[src/rtl/bpsk_demodulator.sv]
// bpsk_demodulator
//   Hard-decision BPSK receiver. Correlates offset-binary carrier samples against the
//   20-entry reference sine (same table as the modulator) over one symbol and emits one
//   bit per symbol.
//
// Ports
//   clk          in   rising-edge clock
//   rst          in   synchronous reset, active-high
//   enable       in   demodulator on; low aborts the current symbol and returns to idle
//   sample_in    in   offset-binary carrier sample (DATA_WIDTH)
//   sample_valid in   sample_in valid this cycle
//   sof          in   with sample_valid, marks phase index 0 of a symbol
//   bit_out      out  decided bit: 0 = in-phase (corr >= 0), 1 = inverted
//   bit_valid    out  one-cycle pulse, bit_out and corr_out are new
//   corr_out     out  signed final correlation of the last symbol (ACC_WIDTH)
//
// Build option
//   BPSK_DIFF_DECODE_EN : bit_out = hard decision XOR previous hard decision.

module bpsk_demodulator #(
    parameter int unsigned DATA_WIDTH        = 12,
    parameter int unsigned SINE_RESOLUTION   = 20,
    parameter int unsigned CYCLES_PER_SYMBOL = 1,
    parameter int unsigned MIDPOINT          = 2047,
    parameter int unsigned ACC_WIDTH         = 32
) (
    input  logic                        clk,
    input  logic                        rst,
    input  logic                        enable,
    input  logic [DATA_WIDTH-1:0]       sample_in,
    input  logic                        sample_valid,
    input  logic                        sof,
    output logic                        bit_out,
    output logic                        bit_valid,
    output logic signed [ACC_WIDTH-1:0] corr_out
);

    localparam int unsigned SymLen = SINE_RESOLUTION * CYCLES_PER_SYMBOL;
    localparam int unsigned PhaseW = (SINE_RESOLUTION > 1) ? $clog2(SINE_RESOLUTION) : 1;
    localparam int unsigned CountW = (SymLen > 1) ? $clog2(SymLen) : 1;
    localparam int unsigned ProdW  = 2 * DATA_WIDTH + 2;

    localparam logic [PhaseW-1:0]          LastPhase = PhaseW'(SINE_RESOLUTION - 1);
    localparam logic [CountW-1:0]          LastCount = CountW'(SymLen - 1);
    localparam logic signed [DATA_WIDTH:0] MidS      = (DATA_WIDTH + 1)'(MIDPOINT);

    typedef enum logic [0:0] {StIdle, StAccum} state_e;

    function automatic logic [DATA_WIDTH-1:0] ref_sine(input logic [PhaseW-1:0] idx);
        logic [DATA_WIDTH-1:0] v;
        case (32'(idx))
            0:       v = DATA_WIDTH'(2047);
            1:       v = DATA_WIDTH'(2679);
            2:       v = DATA_WIDTH'(3250);
            3:       v = DATA_WIDTH'(3703);
            4:       v = DATA_WIDTH'(3993);
            5:       v = DATA_WIDTH'(4094);
            6:       v = DATA_WIDTH'(3993);
            7:       v = DATA_WIDTH'(3703);
            8:       v = DATA_WIDTH'(3250);
            9:       v = DATA_WIDTH'(2679);
            10:      v = DATA_WIDTH'(2047);
            11:      v = DATA_WIDTH'(1414);
            12:      v = DATA_WIDTH'(843);
            13:      v = DATA_WIDTH'(390);
            14:      v = DATA_WIDTH'(100);
            15:      v = DATA_WIDTH'(0);
            16:      v = DATA_WIDTH'(100);
            17:      v = DATA_WIDTH'(390);
            18:      v = DATA_WIDTH'(843);
            19:      v = DATA_WIDTH'(1414);
            default: v = DATA_WIDTH'(2047);
        endcase
        return v;
    endfunction

    state_e                      state_q, state_d;
    logic signed [ACC_WIDTH-1:0] acc_q, acc_d;
    logic [PhaseW-1:0]           phase_q, phase_d;
    logic [CountW-1:0]           count_q, count_d;
    logic signed [ACC_WIDTH-1:0] corr_q, corr_d;
    logic                        bit_q, bit_d;
    logic                        valid_q, valid_d;
`ifdef BPSK_DIFF_DECODE_EN
    logic                        prev_q, prev_d;
    logic                        prev_base;
`endif

    logic                        start;
    logic                        accept;
    logic [PhaseW-1:0]           cur_phase;
    logic [CountW-1:0]           cur_idx;
    logic signed [DATA_WIDTH:0]  s_off, r_off;
    logic signed [ProdW-1:0]     s_ext, r_ext, prod;
    logic signed [ACC_WIDTH-1:0] prod_ext, sum;
    logic                        hard;

    // Product path for the sample being accepted this cycle.
    always_comb begin
        // sof restarts the symbol from idle, or resyncs mid-symbol; at count 0 it is a no-op.
        start     = sample_valid && sof && ((state_q == StIdle) || (count_q != '0));
        accept    = enable && sample_valid && ((state_q == StAccum) || sof);
        cur_phase = start ? '0 : phase_q;
        cur_idx   = start ? '0 : count_q;
        s_off     = $signed({1'b0, sample_in}) - MidS;
        r_off     = $signed({1'b0, ref_sine(cur_phase)}) - MidS;
        s_ext     = {{(ProdW - DATA_WIDTH - 1){s_off[DATA_WIDTH]}}, s_off};
        r_ext     = {{(ProdW - DATA_WIDTH - 1){r_off[DATA_WIDTH]}}, r_off};
        prod      = s_ext * r_ext;
        prod_ext  = {{(ACC_WIDTH - ProdW){prod[ProdW-1]}}, prod};
        // A resync discards the partial sum.
        sum       = (start ? '0 : acc_q) + prod_ext;
        hard      = sum[ACC_WIDTH-1];
    end

    // Next-state logic.
    always_comb begin
        state_d = state_q;
        acc_d   = acc_q;
        phase_d = phase_q;
        count_d = count_q;
        corr_d  = corr_q;
        bit_d   = bit_q;
        valid_d = 1'b0;
`ifdef BPSK_DIFF_DECODE_EN
        prev_d    = prev_q;
        prev_base = start ? 1'b0 : prev_q;
`endif
        if (!enable) begin
            state_d = StIdle;
            acc_d   = '0;
            phase_d = '0;
            count_d = '0;
`ifdef BPSK_DIFF_DECODE_EN
            prev_d  = 1'b0;
`endif
        end else if (accept) begin
            state_d = StAccum;
`ifdef BPSK_DIFF_DECODE_EN
            prev_d  = prev_base;
`endif
            if (cur_idx == LastCount) begin
                corr_d  = sum;
                valid_d = 1'b1;
                acc_d   = '0;
                phase_d = '0;
                count_d = '0;
`ifdef BPSK_DIFF_DECODE_EN
                bit_d   = hard ^ prev_base;
                prev_d  = hard;
`else
                bit_d   = hard;
`endif
            end else begin
                acc_d   = sum;
                phase_d = (cur_phase == LastPhase) ? '0 : cur_phase + PhaseW'(1);
                count_d = cur_idx + CountW'(1);
            end
        end
    end

    always_ff @(posedge clk) begin
        if (rst) begin
            state_q <= StIdle;
            acc_q   <= '0;
            phase_q <= '0;
            count_q <= '0;
            corr_q  <= '0;
            bit_q   <= 1'b0;
            valid_q <= 1'b0;
`ifdef BPSK_DIFF_DECODE_EN
            prev_q  <= 1'b0;
`endif
        end else begin
            state_q <= state_d;
            acc_q   <= acc_d;
            phase_q <= phase_d;
            count_q <= count_d;
            corr_q  <= corr_d;
            bit_q   <= bit_d;
            valid_q <= valid_d;
`ifdef BPSK_DIFF_DECODE_EN
            prev_q  <= prev_d;
`endif
        end
    end

    assign bit_out   = bit_q;
    assign bit_valid = valid_q;
    assign corr_out  = corr_q;

endmodule

[config.mk]
export PLATFORM = ihp-sg13g2
export DESIGN_NAME = bpsk_demodulator
export DESIGN_NICKNAME = d
export VERILOG_FILES = /design/src/rtl/bpsk_demodulator.sv
export SDC_FILE = /design/constraint.sdc
export NUM_CORES = 1
export LEC_CHECK = 0
export CORE_MARGIN = 18
export CORE_UTILIZATION = 65
export CTS_CLUSTER_SIZE = 7
export DETAILED_ROUTE_END_ITERATION = 8
export DONT_BUFFER_PORTS = 1
export GPL_TIMING_DRIVEN = 0
export PLACE_DENSITY = 0.81
export SETUP_SLACK_MARGIN = 0.05
export SYNTH_ARGS = -nofsm -noshare
export SYNTH_HDL_FRONTEND = slang
export SYNTH_SLANG_ARGS = --single-unit
export TNS_END_PERCENT = 5
[constraint.sdc]
create_clock -name clk -period 10.05 [get_ports clk]
set_input_delay 2.01 -clock clk [delete_from_list [all_inputs] [get_ports clk]]
set_output_delay 2.01 -clock clk [all_outputs]
set_load 0.05 [all_outputs]
# Word level (Yosys, flattened, before mapping)
# Memory sizes are Yosys's and may differ from the RTL's.
# Index checks and enable logic that the tools add are counted.
# totals
register_bits	77
out_inout_bits	34
memories	1
word_cells	37
romBits	384
# classes
n_bitwise	3
n_eq_ne	2
mux	8
n_reduce_logical	10
multipliers	1
add_sub_neg	5
# mem_list
memory	depth	word_bits	rd	rd_clocked_by_memory_dff	wr	line	rtl
(name not given)	32	12	1	0	0	51	case (32'(idx))
# op_table
op	count
$mux 32	2
$add 32x32->32	1
$mul 13x13->26	1
$sub 12x11->13 const B	2
$mux 5	5
$add 5x1->5 const B	2
$eq 5x5->1 const B	2
$reduce_bool 5->1	1
$logic_and 1x1->1	4
$not 1->1	3
$reduce_and 3->1	1
$reduce_or 3->1	1
$logic_or 1x1->1	2
$reduce_or 2->1	1
$mux 1	1

# Longest topological paths before layout
# An unclocked memory read counts as a cell.
# depth
depth_word	9
mapped_depth	46

# Worst setup path after synthesis
# OpenSTA, ideal clock, no wires.
# synth_path
path_type	input to register
from	in sample_in[0]
to	reg acc_q[28]
setup_slack_ps	3325
stages	41
setup_time_ps	127
path_buffers	11
t_required_ps	9923
t_arrival_ps	6598
path_cell_list	buf_8 > and4_1 > buf_2 > and2_1 > buf_2 > xnor2_1 > buf_2 > nand3_1 > buf_1 > xnor2_1 > xor2_1 > xnor2_1 > buf_1 > xnor2_1 > a21o_1 > buf_1 > nand3_1 > a221oi_1 > [... 5 more ...] > buf_4 > mux2_1 > nor3_2 > nand3_1 > a221oi_1 > buf_2 > o21ai_1 > buf_4 > o21ai_1 > o21ai_1 > a21o_1 > a21o_1 > buf_4 > o21ai_1 > a221oi_1 > nor4_2 > nand2b_1 > a21oi_1
# synth_via
elab_chain_cells	4
# synth_rtl
item	line	rtl
start: declaration	30	input logic [DATA_WIDTH-1:0] sample_in,
$sub 12x11->13	105	s_off = $signed({1'b0, sample_in}) - MidS;
$mul 13x13->26	109	prod = s_ext * r_ext;
$add 32x32->32	112	sum = (start ? '0 : acc_q) + prod_ext;
$mux 32	142	if (cur_idx == LastCount) begin
end signal: assignment	165	acc_q <= '0;
end signal: assignment	176	acc_q <= acc_d;
end: declaration	78	logic signed [ACC_WIDTH-1:0] acc_q, acc_d;
# Every way passes these cells.
# A chain may end at the register's enable or synchronous reset.

# Final worst setup path
# layout_path
from	in sof
to	reg acc_q[29]
# layout_via
elab_chain_cells	8
# layout_rtl
item	line	rtl
start: declaration	32	input logic sof,
$logic_and 1x1->1 (2 in series)	101	start = sample_valid && sof && ((state_q == StIdle) || (count_q != '0));
$mux 5	103	cur_phase = start ? '0 : phase_q;
$mem_v2 32x12	--	
$sub 12x11->13	106	r_off = $signed({1'b0, ref_sine(cur_phase)}) - MidS;
$mul 13x13->26	109	
$add 32x32->32	112	
$mux 32	142	
# Parallel ways exist; a longest one is shown, timed or not.

==> results.tsv <==
metric	value	unit
Metal2 global-route usage	0.419	
min cycle time layout	8.76	ns
Max Clock Freq	0.114	GHz
status	finished, final reports clean	
Worst setup EP type	register	
WL/cell	28.8	um
Post-CTS Setup Inserts	0	
worst hold path type	reg2reg	
Initial DRT Pass Iterations	5	
worst slew pin tran	0.589	ns
power share of the clock group	0.370	
Port Buf Inserts	0	
Crit-path slowest cell	nor4_2	
TNS Setup	0	ns
clock tree buffer depth	3	
hold path depth	2	
vias in the first global route	19400	
Mapped Cells	2779	
skew final	0.00604	ns
# rows	57	
Int Pwr	711	uW
clock latency on the worst-skew pair	0.28	ns
post-synth top area cell	dfrbpq_1	
DRC Markers	0	
HP Start	acc_q[0]	
top cell type's share of synthesized area	0.122	
# setup viols final	0	
tap cell count	0	
Slew Limit Fails	0	
Distinct cells, synth	39	
Synth area leaders	dfrbpq_1, xnor2_1, o21ai_1	
Reg clk slew, reported paths	0.03	ns
Synth Cell Area	0.0305	mm2
Filler Cell Count	2503	
hold endpoint	acc_q[0]	
Leak	1.00	uW
final WL	87.4	mm
CTS root buf	buf_8	
DR iter-0 viols	2415	
die height	253	um
most common cell in the synthesized netlist	nand2_1	
share of cells above drive strength 1	0.0721	
Worst Reg2Reg Path Length in Cells	45	
initial antenna violation count	0	
Total GRT Usage	0.174	
CP max stage delay	0.29	ns
RR Endpoint	acc_q[29]	
first-pass GRT wire length	132	mm
synth warn	1	
Vias/cell	7.09	
post-synthesis register bit count	76	
peak supply drop	1530	uV
Rel. slew slack	0.765	
synth cell count leaders	nand2_1, o21ai_1, nor2_1	
RSZ-0062 raised after global routing	false	
die width	253	um
CTS Buf Count	25	
GR peak layer	Metal2	
Worst Setup Start Kind	input pin	
P per Cell Area	28.6	mW/mm2
diodes inserted	0	
CTS tree	built	
max-fanout violation count	0	
GRT Metal3 Usage	0.245	
fin crit share	0.872	
die area	0.0638	mm2
Final Wtd Congestion	0.620	
largest net degree at the start of global routing	9	
CP Max Fanout	8	
Psw	232	uW
sequential share of power	0.435	
Synth Flop Type	dfrbpq_1	
initial core utilization	0.656	
Worst R2R Setup Slack	2.60	ns
Sw Ratio	0.246	
# IOs	51	
final design utilization	0.708	
largest delay contributor family on the critical path	buffers and inverters	
Max Cap Violations	0	
Detail Placement HPWL	73.7	mm
CTS H-tree depth	4	
GR Overflow Total	0	
Gate power share	0.194	
via count	21500	
clock net sink count	76	
Worst Path Class, Setup	in2reg	
# resized after CTS	0	
Post-Syn Area per Cell	11.0	um2
register area share after synthesis	0.122	
RR Startpoint	count_q[4]	
synthesis-to-finish area growth	8.02	%
sum of buffers and inverters on the critical path	17	
Routed Antenna Nets	0	
CP Data Arrival Time	8.92	ns
Hold Fails Final Rpt	0	
post-cts hold buffer count	0	
nets	3052	
grt Metal4 use	0.0455	
Critical Path RT	10.20	ns
core outline area	0.0465	mm2
[sequential cells by signal, summed over array words and instances, names as in the netlist]
name and cells:
acc_q 32, corr_out 32, bit_valid 1, phase_q 5
state_q 1, count_q 5
[power by group through the flow]
stage / registers (uW) / clock network, uW / logic, uW
3_3_place_gp: 414 / 0 / 158
4_1_cts: 411 / 350 / 176
3_5_place_dp: 414 / 0 / 175
2_1_floorplan: 414 / 0 / 122
5_1_grt: 411 / 364 / 195
6_report: 411 / 349 / 183
[per-layer routing]
layer	wire length, um	up-vias
Metal3	34400	1829
Metal2	36400	9479
Metal1	-	10000
Metal4	14300	191
Metal5	2220	-
[placed cells by master, fill, tap and decap left out, types with 15 or more instances in the layout]
| cell | instances |
|---|---|
| tiehi | 76 |
| buf_1 | 361 |
| a21o_1 | 70 |
| or3_1 | 24 |
| buf_8 | 40 |
| a21oi_1 | 252 |
| nor4_1 | 28 |
| and3_1 | 38 |
| or2_1 | 47 |
| nor2b_1 | 33 |
| buf_4 | 43 |
| or4_1 | 15 |
| o21ai_1 | 264 |
| nand3_1 | 131 |
| nor3_1 | 88 |
| and4_1 | 16 |
| nor2_1 | 258 |
| and2_1 | 76 |
| nand2_1 | 302 |
| mux2_1 | 27 |
| nand4_1 | 55 |
| buf_2 | 90 |
| nand2b_1 | 64 |
| inv_1 | 75 |
| dfrbpq_1 | 76 |
| xor2_1 | 72 |
| xnor2_1 | 217 |
| a22oi_1 | 81 |
| a221oi_1 | 64 |
[layout make-up]
cell class	count	area [um2]	share of cell area
multi-input cells	2266	22900	0.695
flip-flops and latches	76	3720	0.113
plain buffers	363	3490	0.106
repair buffers	154	1120	0.0339
clock buffers	25	764	0.0232
tie cells	76	552	0.0167
inverters	73	401	0.0122
clock inverters	4	21.8	0.000661
[worst max-delay path by stage]
stage	from	endpoint	slack [ns]	cells past startpoint
3_5_place_dp	sof	acc_q[29]	1.27	45
2_1_floorplan	sample_in[0]	acc_q[28]	3.32	41
6_report	sof	acc_q[29]	1.29	45
4_1_cts	sof	acc_q[29]	1.50	45
5_1_grt	sof	acc_q[29]	0.91	45
3_3_place_gp	sample_in[0]	acc_q[29]	2.50	40
[cells by family (layout without fill, tap and decap cells)]
logic type / after synthesis / after routing / share of synthesized area
muxes: 27 / 27 / 0.0161
AOI/OAI and AO/OA: 739 / 739 / 0.246
and+or+nand+nor: 1211 / 1211 / 0.351
xor gates and xnor gates: 289 / 289 / 0.138
DFF: 76 / 76 / 0.122
other: 1 / 76 / 0.000238
buffers and inverters: 436 / 619 / 0.127
[stage by stage]
step	power (uW)	hold WS, ns	instances	setup slack, ns	cell area (um2)
after floorplan	536	0.273	2854	3.32	31100
after global placement	573	0.284	2854	2.50	31100
after detailed placement	590	0.289	3008	1.27	32200
after CTS	937	0.296	3037	1.50	33000
after global routing	970	0.318	3037	0.912	33000
final	944	0.298	3037	1.29	33000
[worst reg2reg max path, delay by kind of cell, from the launching register on]
family,cells,stage delay [ns]
AND/OR/NAND/NOR,12,1.94
flip-flops,1,0.17
buffers and inverters,17,2.96
AO/OA/AOI/OAI,16,2.24
Power figures use the tool's default switching activity.
